$ cat src/rtl/fetch_unit_if.sv
// Fetch-stage bus: program-memory port plus the decoder-facing instruction stream.
// The master side is the fetch unit; the slave side is memory, decoder and control.
interface fetch_unit_if #(
    parameter int PMEM_ADDR_WIDTH = 12,
    parameter int PMEM_WORD_WIDTH = 16,
    parameter int PC_WIDTH        = 12
);
    logic                       in_jump;
    logic [PC_WIDTH-1:0]        in_jump_target;
    logic                       in_stall;
    logic [PMEM_WORD_WIDTH-1:0] in_pmem_data;
    logic [PMEM_ADDR_WIDTH-1:0] out_pmem_addr;
    logic [PMEM_WORD_WIDTH-1:0] out_instr;
    logic [PC_WIDTH-1:0]        out_pc;
    logic                       out_valid;
    logic                       out_flush;

    modport master (
        input  in_jump, in_jump_target, in_stall, in_pmem_data,
        output out_pmem_addr, out_instr, out_pc, out_valid, out_flush
    );

    modport slave (
        output in_jump, in_jump_target, in_stall, in_pmem_data,
        input  out_pmem_addr, out_instr, out_pc, out_valid, out_flush
    );
endinterface

$ cat src/rtl/fetch_unit.sv
// Instruction fetch stage: sequential fetch with jump redirects (one flush bubble)
// and decoder stalls that freeze the presented instruction.
module fetch_unit #(
    parameter int                    PMEM_ADDR_WIDTH = 12,
    parameter int                    PMEM_WORD_WIDTH = 16,
    parameter int                    PC_WIDTH        = 12,
    parameter logic [PC_WIDTH-1:0]   RESET_PC        = '0
) (
    input  logic          clock,
    input  logic          reset,
    fetch_unit_if.master  bus
);
    typedef enum logic [1:0] {
        BOOT     = 2'd0,
        RUN      = 2'd1,
        STALL    = 2'd2,
        REDIRECT = 2'd3
    } state_t;

    localparam logic [PC_WIDTH-1:0] PC_ONE = {{(PC_WIDTH-1){1'b0}}, 1'b1};

    state_t                     state_reg, state_next;
    logic [PC_WIDTH-1:0]        pc_fetch_reg, pc_fetch_next;
    logic [PC_WIDTH-1:0]        pc_q_reg, pc_q_next;
    logic [PMEM_WORD_WIDTH-1:0] instr_hold_reg, instr_hold_next;
    logic [PMEM_WORD_WIDTH-1:0] instr_mux;

    always_ff @(posedge clock) begin
        if (!reset) begin
            state_reg      <= BOOT;
            pc_fetch_reg   <= RESET_PC;
            pc_q_reg       <= RESET_PC;
            instr_hold_reg <= '0;
        end else begin
            state_reg      <= state_next;
            pc_fetch_reg   <= pc_fetch_next;
            pc_q_reg       <= pc_q_next;
            instr_hold_reg <= instr_hold_next;
        end
    end

    // Jump beats stall; stall only applies while a real instruction is presented.
    always_comb begin
        state_next    = state_reg;
        pc_fetch_next = pc_fetch_reg;
        pc_q_next     = pc_q_reg;
        if (bus.in_jump) begin
            pc_fetch_next = bus.in_jump_target;
            state_next    = REDIRECT;
        end else if (bus.in_stall && (state_reg == RUN || state_reg == STALL)) begin
            state_next    = STALL;
        end else begin
            pc_q_next     = pc_fetch_reg;
            pc_fetch_next = pc_fetch_reg + PC_ONE;
            state_next    = RUN;
        end
    end

    always_comb begin
        instr_mux = '0;
        case (state_reg)
            RUN:     instr_mux = bus.in_pmem_data;
            STALL:   instr_mux = instr_hold_reg;
            default: instr_mux = '0;
        endcase
    end

    // The hold register tracks the presented word until a stall freezes it.
    assign instr_hold_next = (state_reg == STALL) ? instr_hold_reg : instr_mux;

    assign bus.out_pmem_addr = pc_fetch_reg[PMEM_ADDR_WIDTH-1:0];
    assign bus.out_instr     = instr_mux;
    assign bus.out_pc        = pc_q_reg;
    assign bus.out_valid     = (state_reg == RUN) || (state_reg == STALL);
    assign bus.out_flush     = (state_reg == BOOT) || (state_reg == REDIRECT);
endmodule

$ cat src/flat_wrapper.sv
// flat-port wrapper written by rule: the top's interface ports become plain ports
module fetch_unit_flat 
#(
    parameter int                    PMEM_ADDR_WIDTH = 12,
    parameter int                    PMEM_WORD_WIDTH = 16,
    parameter int                    PC_WIDTH        = 12,
    parameter logic [PC_WIDTH-1:0]   RESET_PC        = '0
)
  (clock, reset, bus_in_jump, bus_in_jump_target, bus_in_stall, bus_in_pmem_data, bus_out_pmem_addr, bus_out_instr, bus_out_pc, bus_out_valid, bus_out_flush);
  fetch_unit_if #(.PMEM_ADDR_WIDTH(PMEM_ADDR_WIDTH), .PMEM_WORD_WIDTH(PMEM_WORD_WIDTH), .PC_WIDTH(PC_WIDTH)) bus_i ();
  input  logic clock;
  input  logic reset;
  input wire logic [$bits(bus_i.in_jump)-1:0] bus_in_jump;
  input wire logic [$bits(bus_i.in_jump_target)-1:0] bus_in_jump_target;
  input wire logic [$bits(bus_i.in_stall)-1:0] bus_in_stall;
  input wire logic [$bits(bus_i.in_pmem_data)-1:0] bus_in_pmem_data;
  output wire logic [$bits(bus_i.out_pmem_addr)-1:0] bus_out_pmem_addr;
  output wire logic [$bits(bus_i.out_instr)-1:0] bus_out_instr;
  output wire logic [$bits(bus_i.out_pc)-1:0] bus_out_pc;
  output wire logic [$bits(bus_i.out_valid)-1:0] bus_out_valid;
  output wire logic [$bits(bus_i.out_flush)-1:0] bus_out_flush;
  assign bus_i.in_jump = bus_in_jump;
  assign bus_i.in_jump_target = bus_in_jump_target;
  assign bus_i.in_stall = bus_in_stall;
  assign bus_i.in_pmem_data = bus_in_pmem_data;
  assign bus_out_pmem_addr = bus_i.out_pmem_addr;
  assign bus_out_instr = bus_i.out_instr;
  assign bus_out_pc = bus_i.out_pc;
  assign bus_out_valid = bus_i.out_valid;
  assign bus_out_flush = bus_i.out_flush;
  fetch_unit #(.PMEM_ADDR_WIDTH(PMEM_ADDR_WIDTH), .PMEM_WORD_WIDTH(PMEM_WORD_WIDTH), .PC_WIDTH(PC_WIDTH), .RESET_PC(RESET_PC)) u_core (.clock(clock), .reset(reset), .bus(bus_i));
endmodule
$ cat config.mk
export PLATFORM = ihp-sg13g2
export DESIGN_NAME = fetch_unit_flat
export DESIGN_NICKNAME = d
export VERILOG_FILES = /design/src/rtl/fetch_unit_if.sv /design/src/rtl/fetch_unit.sv /design/src/flat_wrapper.sv
export SDC_FILE = /design/constraint.sdc
export NUM_CORES = 1
export LEC_CHECK = 0
export CAP_MARGIN = 15
export CORE_ASPECT_RATIO = 1.5
export CORE_UTILIZATION = 61
export CTS_CLUSTER_SIZE = 5
export DETAILED_ROUTE_END_ITERATION = 6
export DONT_BUFFER_PORTS = 1
export GPL_TIMING_DRIVEN = 0
export PLACE_DENSITY = 0.79
export SYNTH_ARGS = -nofsm -noshare
export SYNTH_HDL_FRONTEND = slang
export SYNTH_SLANG_ARGS = --single-unit
$ cat constraint.sdc
create_clock -name clock -period 1 [get_ports clock]
set_input_delay 0.1 -clock clock [delete_from_list [all_inputs] [get_ports clock]]
set_output_delay 0.1 -clock clock [all_outputs]
set_load 0.02 [all_outputs]
# Word level (Yosys, flattened, before mapping)
# Index checks and enable logic that the tools add are counted.
[totals]
elab_cells = 21
inputBits = 32
output_inout_bits = 42
ff_bits = 42
[op_classes]
n_bitwise = 2
muxes = 5
n_eq_ne = 4
n_addsub = 1
reduce_logical = 5
[ops]
columns = ["operator", "n"]
rows = [
  ["$pmux W16 S2", 1],
  ["$mux W12", 2],
  ["$add A12 B1 Y12 const B", 1],
  ["$eq A2 B2 Y1 const B", 2],
  ["$mux W2", 2],
  ["$eq A2 B1 Y1 const B", 1],
  ["$logic_not A2 Y1", 1],
  ["$logic_or A1 B1 Y1", 2],
  ["$ne A2 B2 Y1 const B", 1],
  ["$not A1 Y1", 2],
  ["$reduce_and A2 Y1", 1],
  ["$logic_and A1 B1 Y1", 1],
]

# Longest topological paths before layout
[depth]
ltp_word = 5
depth_mapped = 7
mapped_depth_nobuf = 6

# Worst setup path after synthesis
# No wires, ideal clock.
[synth_timing]
path_kind = "reg2reg"
start = "register u_core.state_reg[1]"
end = "register u_core.pc_q_reg[1] (netlist: u_core.bus.out_pc[1])"
n_path_buf = 1
arrival_time_ps = 896
required_time_ps = 874
setup_slack_ps = -23
setup_ps = 126
synth_period_minus_slack_ps = 1023
path_stages_with_launch = 8
cell_sequence = "dfrbpq_1 nor2b_2 nor2_2 inv_4 a21oi_2 buf_2 nand2_1 a21oi_1"
[synth_between]
elab_chain_cells = 5
word_cells_on_any_way = 6
cone_classes = "eq/ne: 2; bitwise: 1; reduce/logical: 3"
[synth_rtl]
columns = ["element", "line_no", "text"]
rows = [
  ["from (decl)", "fetch_unit.sv:22", "state_t state_reg, state_next;"],
  ["from (signal assigned)", "fetch_unit.sv:35", "state_reg <= state_next;"],
  ["$eq A2 B1 Y1 / $eq A2 B2 Y1 (equally long branches)", "n/a", ""],
  ["$logic_or A1 B1 Y1 *", "n/a", ""],
  ["net bus_out_valid", "flat_wrapper.sv:20", "output wire logic [$bits(bus_i.out_valid)-1:0] bus_out_valid;"],
  ["$logic_and A1 B1 Y1 *", "fetch_unit.sv:50", "end else if (bus.in_stall && (state_reg == RUN || state_reg == STALL)) begin"],
  ["$not A1 Y1 (no line) *", "n/a", ""],
  ["$reduce_and A2 Y1 (no line) *", "n/a", ""],
  ["to (signal assigned)", "fetch_unit.sv:37", "pc_q_reg <= pc_q_next;"],
  ["to (decl)", "fetch_unit.sv:24", "logic [PC_WIDTH-1:0] pc_q_reg, pc_q_next;"],
]
# Mark *: on every way through the listed nets, which the timed path passes. The rest lies on a longest branch.
# A chain may end at the register's enable or synchronous reset.

# Worst setup path in the final report
[layout_timing]
start = "register u_core.state_reg[0]"
end = "register u_core.pc_q_reg[2] (netlist: u_core.bus.out_pc[2])"
# Same word-level chain as after synthesis.

==> results.toml <==
[worst_setup_path]
end_kind = "flop"
worst_path_max_delay_cell = "dfrbpq_2"
start_kind = "flop"
cp_cell_sequence = "nor2b_2, nor2_2, inv_4, a21oi_2, buf_8, buf_16, nand2_2, a21oi_2"
arrival_ps = 1280
crit_path_end = "u_core.bus.out_pc[2]"
worstPathRequired_ps = 1100
reg2reg_to = "u_core.bus.out_pc[2]"
cp_top_family = "simple AND/OR/NAND/NOR gates"
cp.depth = 8
reg2reg_depth = 8
path_max_fanout = 8
slowest_delay_ps = 200
r2r_setup_slack_ps = -180
worstSetupPathType = "reg -> reg"
setup.worst_path.start = "u_core.state_reg[0]"
r2r-start = "u_core.state_reg[0]"
crit_path_frequent_cell = "a21oi_2"
path_buf_inv = 3

[floorplanning]
core_area_sq_mm = 0.00575
n_tap_cell = 0
die-area_sq_mm = 0.0129
rows = 24
initial_utilization_pct = 65.0
chipHeight_um = 131
io_pins = 74
die_x_um = 98.9

[layout]
fillers = 193
largest_reg_flops = 16
fin_nets = 353
area_growth_pct = 30.0
final_area_sq_mm = 0.00486
antenna_cells = 0
layout-drive-gt1-share_pct = 22.4
final_cells = 326

[job]
cap_viol_max_count = 0

[timing]
hold_viol = 0
worst_slack_ps = -182
grt_setup_unrepaired = "yes"
finalSetupViolCount = 39
worst_pin_slew_ps = 247
worst_clock_skew_ps = 5.22
fin_hold_ws_ps = 15.6
max_clock_freq_mhz = 846
min_period_ps = 1180
relSlewSlack_pct = 90.1
timing.final.crit_share_pct = 118
finalMaxSlewViolations = 0
drv_fanout = 0

[logic_synthesis]
synth-seq-cells = 42
yosys.area.top_type = "dfrbpq_1"
synth_top_area_share_pct = 55.1
ys.warnings.count = 1
yosysMostFrequentCell = "dfrbpq_1"
synth_area_sq_mm = 0.00374
netlist_top_cells_area = "dfrbpq_1 55%, a22oi_1 5.5%, a21oi_1 5.1%"
yosys-top-cells-count = "42 x dfrbpq_1, 21 x a21oi_1, 20 x inv_1"
avgSynthCellArea_sq_um = 16.3
synth_cells = 229
synth.distinct_cells = 28
yosysSeqAreaShare_pct = 55.1
ys.flop_type = "dfrbpq_1"

[route]
drtPass1Iterations = 4
drtIter0Drc = 88
ant_nets = 0
wl_um = 8430
wire_per_inst_um = 25.9
routed_via_density = 5.82
vias = 1897
drcViolationCount = 0

[placement]
io_buffers = 0
hpwlAfterDp_um = 5830
place_congestion = 0.494
dp.cells = 281
dpl-instance-area_sq_mm = 0.00414
place_ws_ps = -406

[global_route]
grt_overflow = 0
grt_pass1_vias = 1810
antenna_found_initial = 0
grt_max_degree = 10
grt_pass1_wl_um = 11700
grt_usage_pct = 8.32

[clock_network]
cts.sinks = 42
cts_root_buf = "buf_4"
cts_tree = "done"
cts_buffer_depth = 2
h-tree-depth = 3
cts_buffers = 9
clk_latency_ps = 220
path_clk_slew_ps = 50

[power]
p_leak_nw = 93.1
peakVddDrop_uv = 10300
power_density_mw_per_mm2 = 749

[min_path]
worstHoldPathType = "in -> reg"

[run_status]
violations = "negative setup slack"
status = "complete, but fails checks"
-- cell usage in the layout (no fill, tap or decap) --
cell           count
tiehi             42
dfrbpq_1          36
buf_1             34
a22oi_1           19
nor2_1            17
inv_2             16
nand2b_1          13
a21oi_1           13
o21ai_1           12
a21oi_2           10
inv_1             10
nand3_1           10
buf_4             10
nand2_1            9
nand2_2            9
nand4_1            8
buf_8              7
buf_2              6
dfrbpq_2           6
xnor2_1            5
and3_1             4
nor3_1             4
dlygate4sd3_1      4
nor2_2             3
and4_1             3
nor2b_1            3
or2_1              3
nor2b_2            2
and2_1             2
buf_16             2
inv_4              1
nor4_1             1
nor3_2             1
a21o_1             1
-- cells by family (layout without fill, tap and decap cells) --
| family | Yosys count | count (layout) | share of synthesized area, % |
|---|---|---|---|
| buffers and inverters | 34 | 90 | 6.02 |
| DFF | 42 | 42 | 55.1 |
| and+or+nand+nor | 92 | 92 | 22.1 |
| other | 1 | 42 | 0.194 |
| AOI/OAI and AO/OA | 55 | 55 | 14.6 |
| xor gates and xnor gates | 5 | 5 | 1.94 |
-- per-layer routing --
metal	wire length (um)	share of wire, %	global-route usage (%)
Metal2	4760	56	22.6
Metal3	3280	39	11.7
Metal4	386	4.6	0.0365
Metal5	0	0	0
-- worst register-to-register path, stage delays in order (launching register included) --
cell      delay (ps)
dfrbpq_2         200
nor2b_2           90
nor2_2           170
inv_4            120
a21oi_2          150
buf_8            120
buf_16            70
nand2_2           60
a21oi_2           80
-- final cells by class --
class                      count  area, sq um  share of cell area, %
buffer                        10          122                   2.50
tie                           42          305                   6.28
inverter                      21          149                   3.06
clock buffer                  10          138                   2.84
timing repair buffer          43          508                   10.5
clock inverter                 6         32.7                  0.672
multi-input combinational    152         1530                   31.6
sequential                    42         2070                   42.6
-- timing repair --
| action | in CTS | in global routing |
|---|---|---|
| gates resized for setup | 44 | 21 |
| endpoints found under the hold margin | 1 | 3 |
| pin swaps | 23 | 25 |
| setup buffers | 16 | 16 |
| setup endpoints to repair | 44 | 55 |
| hold buffers | 1 | 3 |
-- metrics by stage --
stage | setup TNS, ps | power [mW] | utilization (%)
floorplan | -154 | 2.71 | -
global placement | -3480 | 2.77 | 70.7
detailed placement | -7210 | 2.79 | 72.1
CTS | -4100 | 3.58 | 80.2
global route | -7070 | 3.76 | 84.5
finish | -4000 | 3.64 | 84.5
-- worst min-delay path by stage --
stage          slack, ps                   start                           end  cells after the start
6_report              20   bus_in_jump_target[1]   u_core.bus.out_pmem_addr[1]                      2
5_1_grt                5  bus_in_jump_target[10]  u_core.bus.out_pmem_addr[10]                      2
4_1_cts              0.8   bus_in_jump_target[3]   u_core.bus.out_pmem_addr[3]                      2
3_5_place_dp         210   bus_in_jump_target[0]   u_core.bus.out_pmem_addr[0]                      2
3_3_place_gp         210   bus_in_jump_target[0]   u_core.bus.out_pmem_addr[0]                      2
2_1_floorplan        200   bus_in_jump_target[0]   u_core.bus.out_pmem_addr[0]                      2
-- power by group --
| part | internal (mW) | switching (mW) | total (mW) |
|---|---|---|---|
| logic | 0.183 | 0.230 | 0.413 |
| registers | 2.38 | 0.0991 | 2.48 |
| clock network | 0.360 | 0.386 | 0.746 |
| total | 2.93 | 0.715 | 3.64 |
No activity file was read; power rests on OpenSTA's default activity.
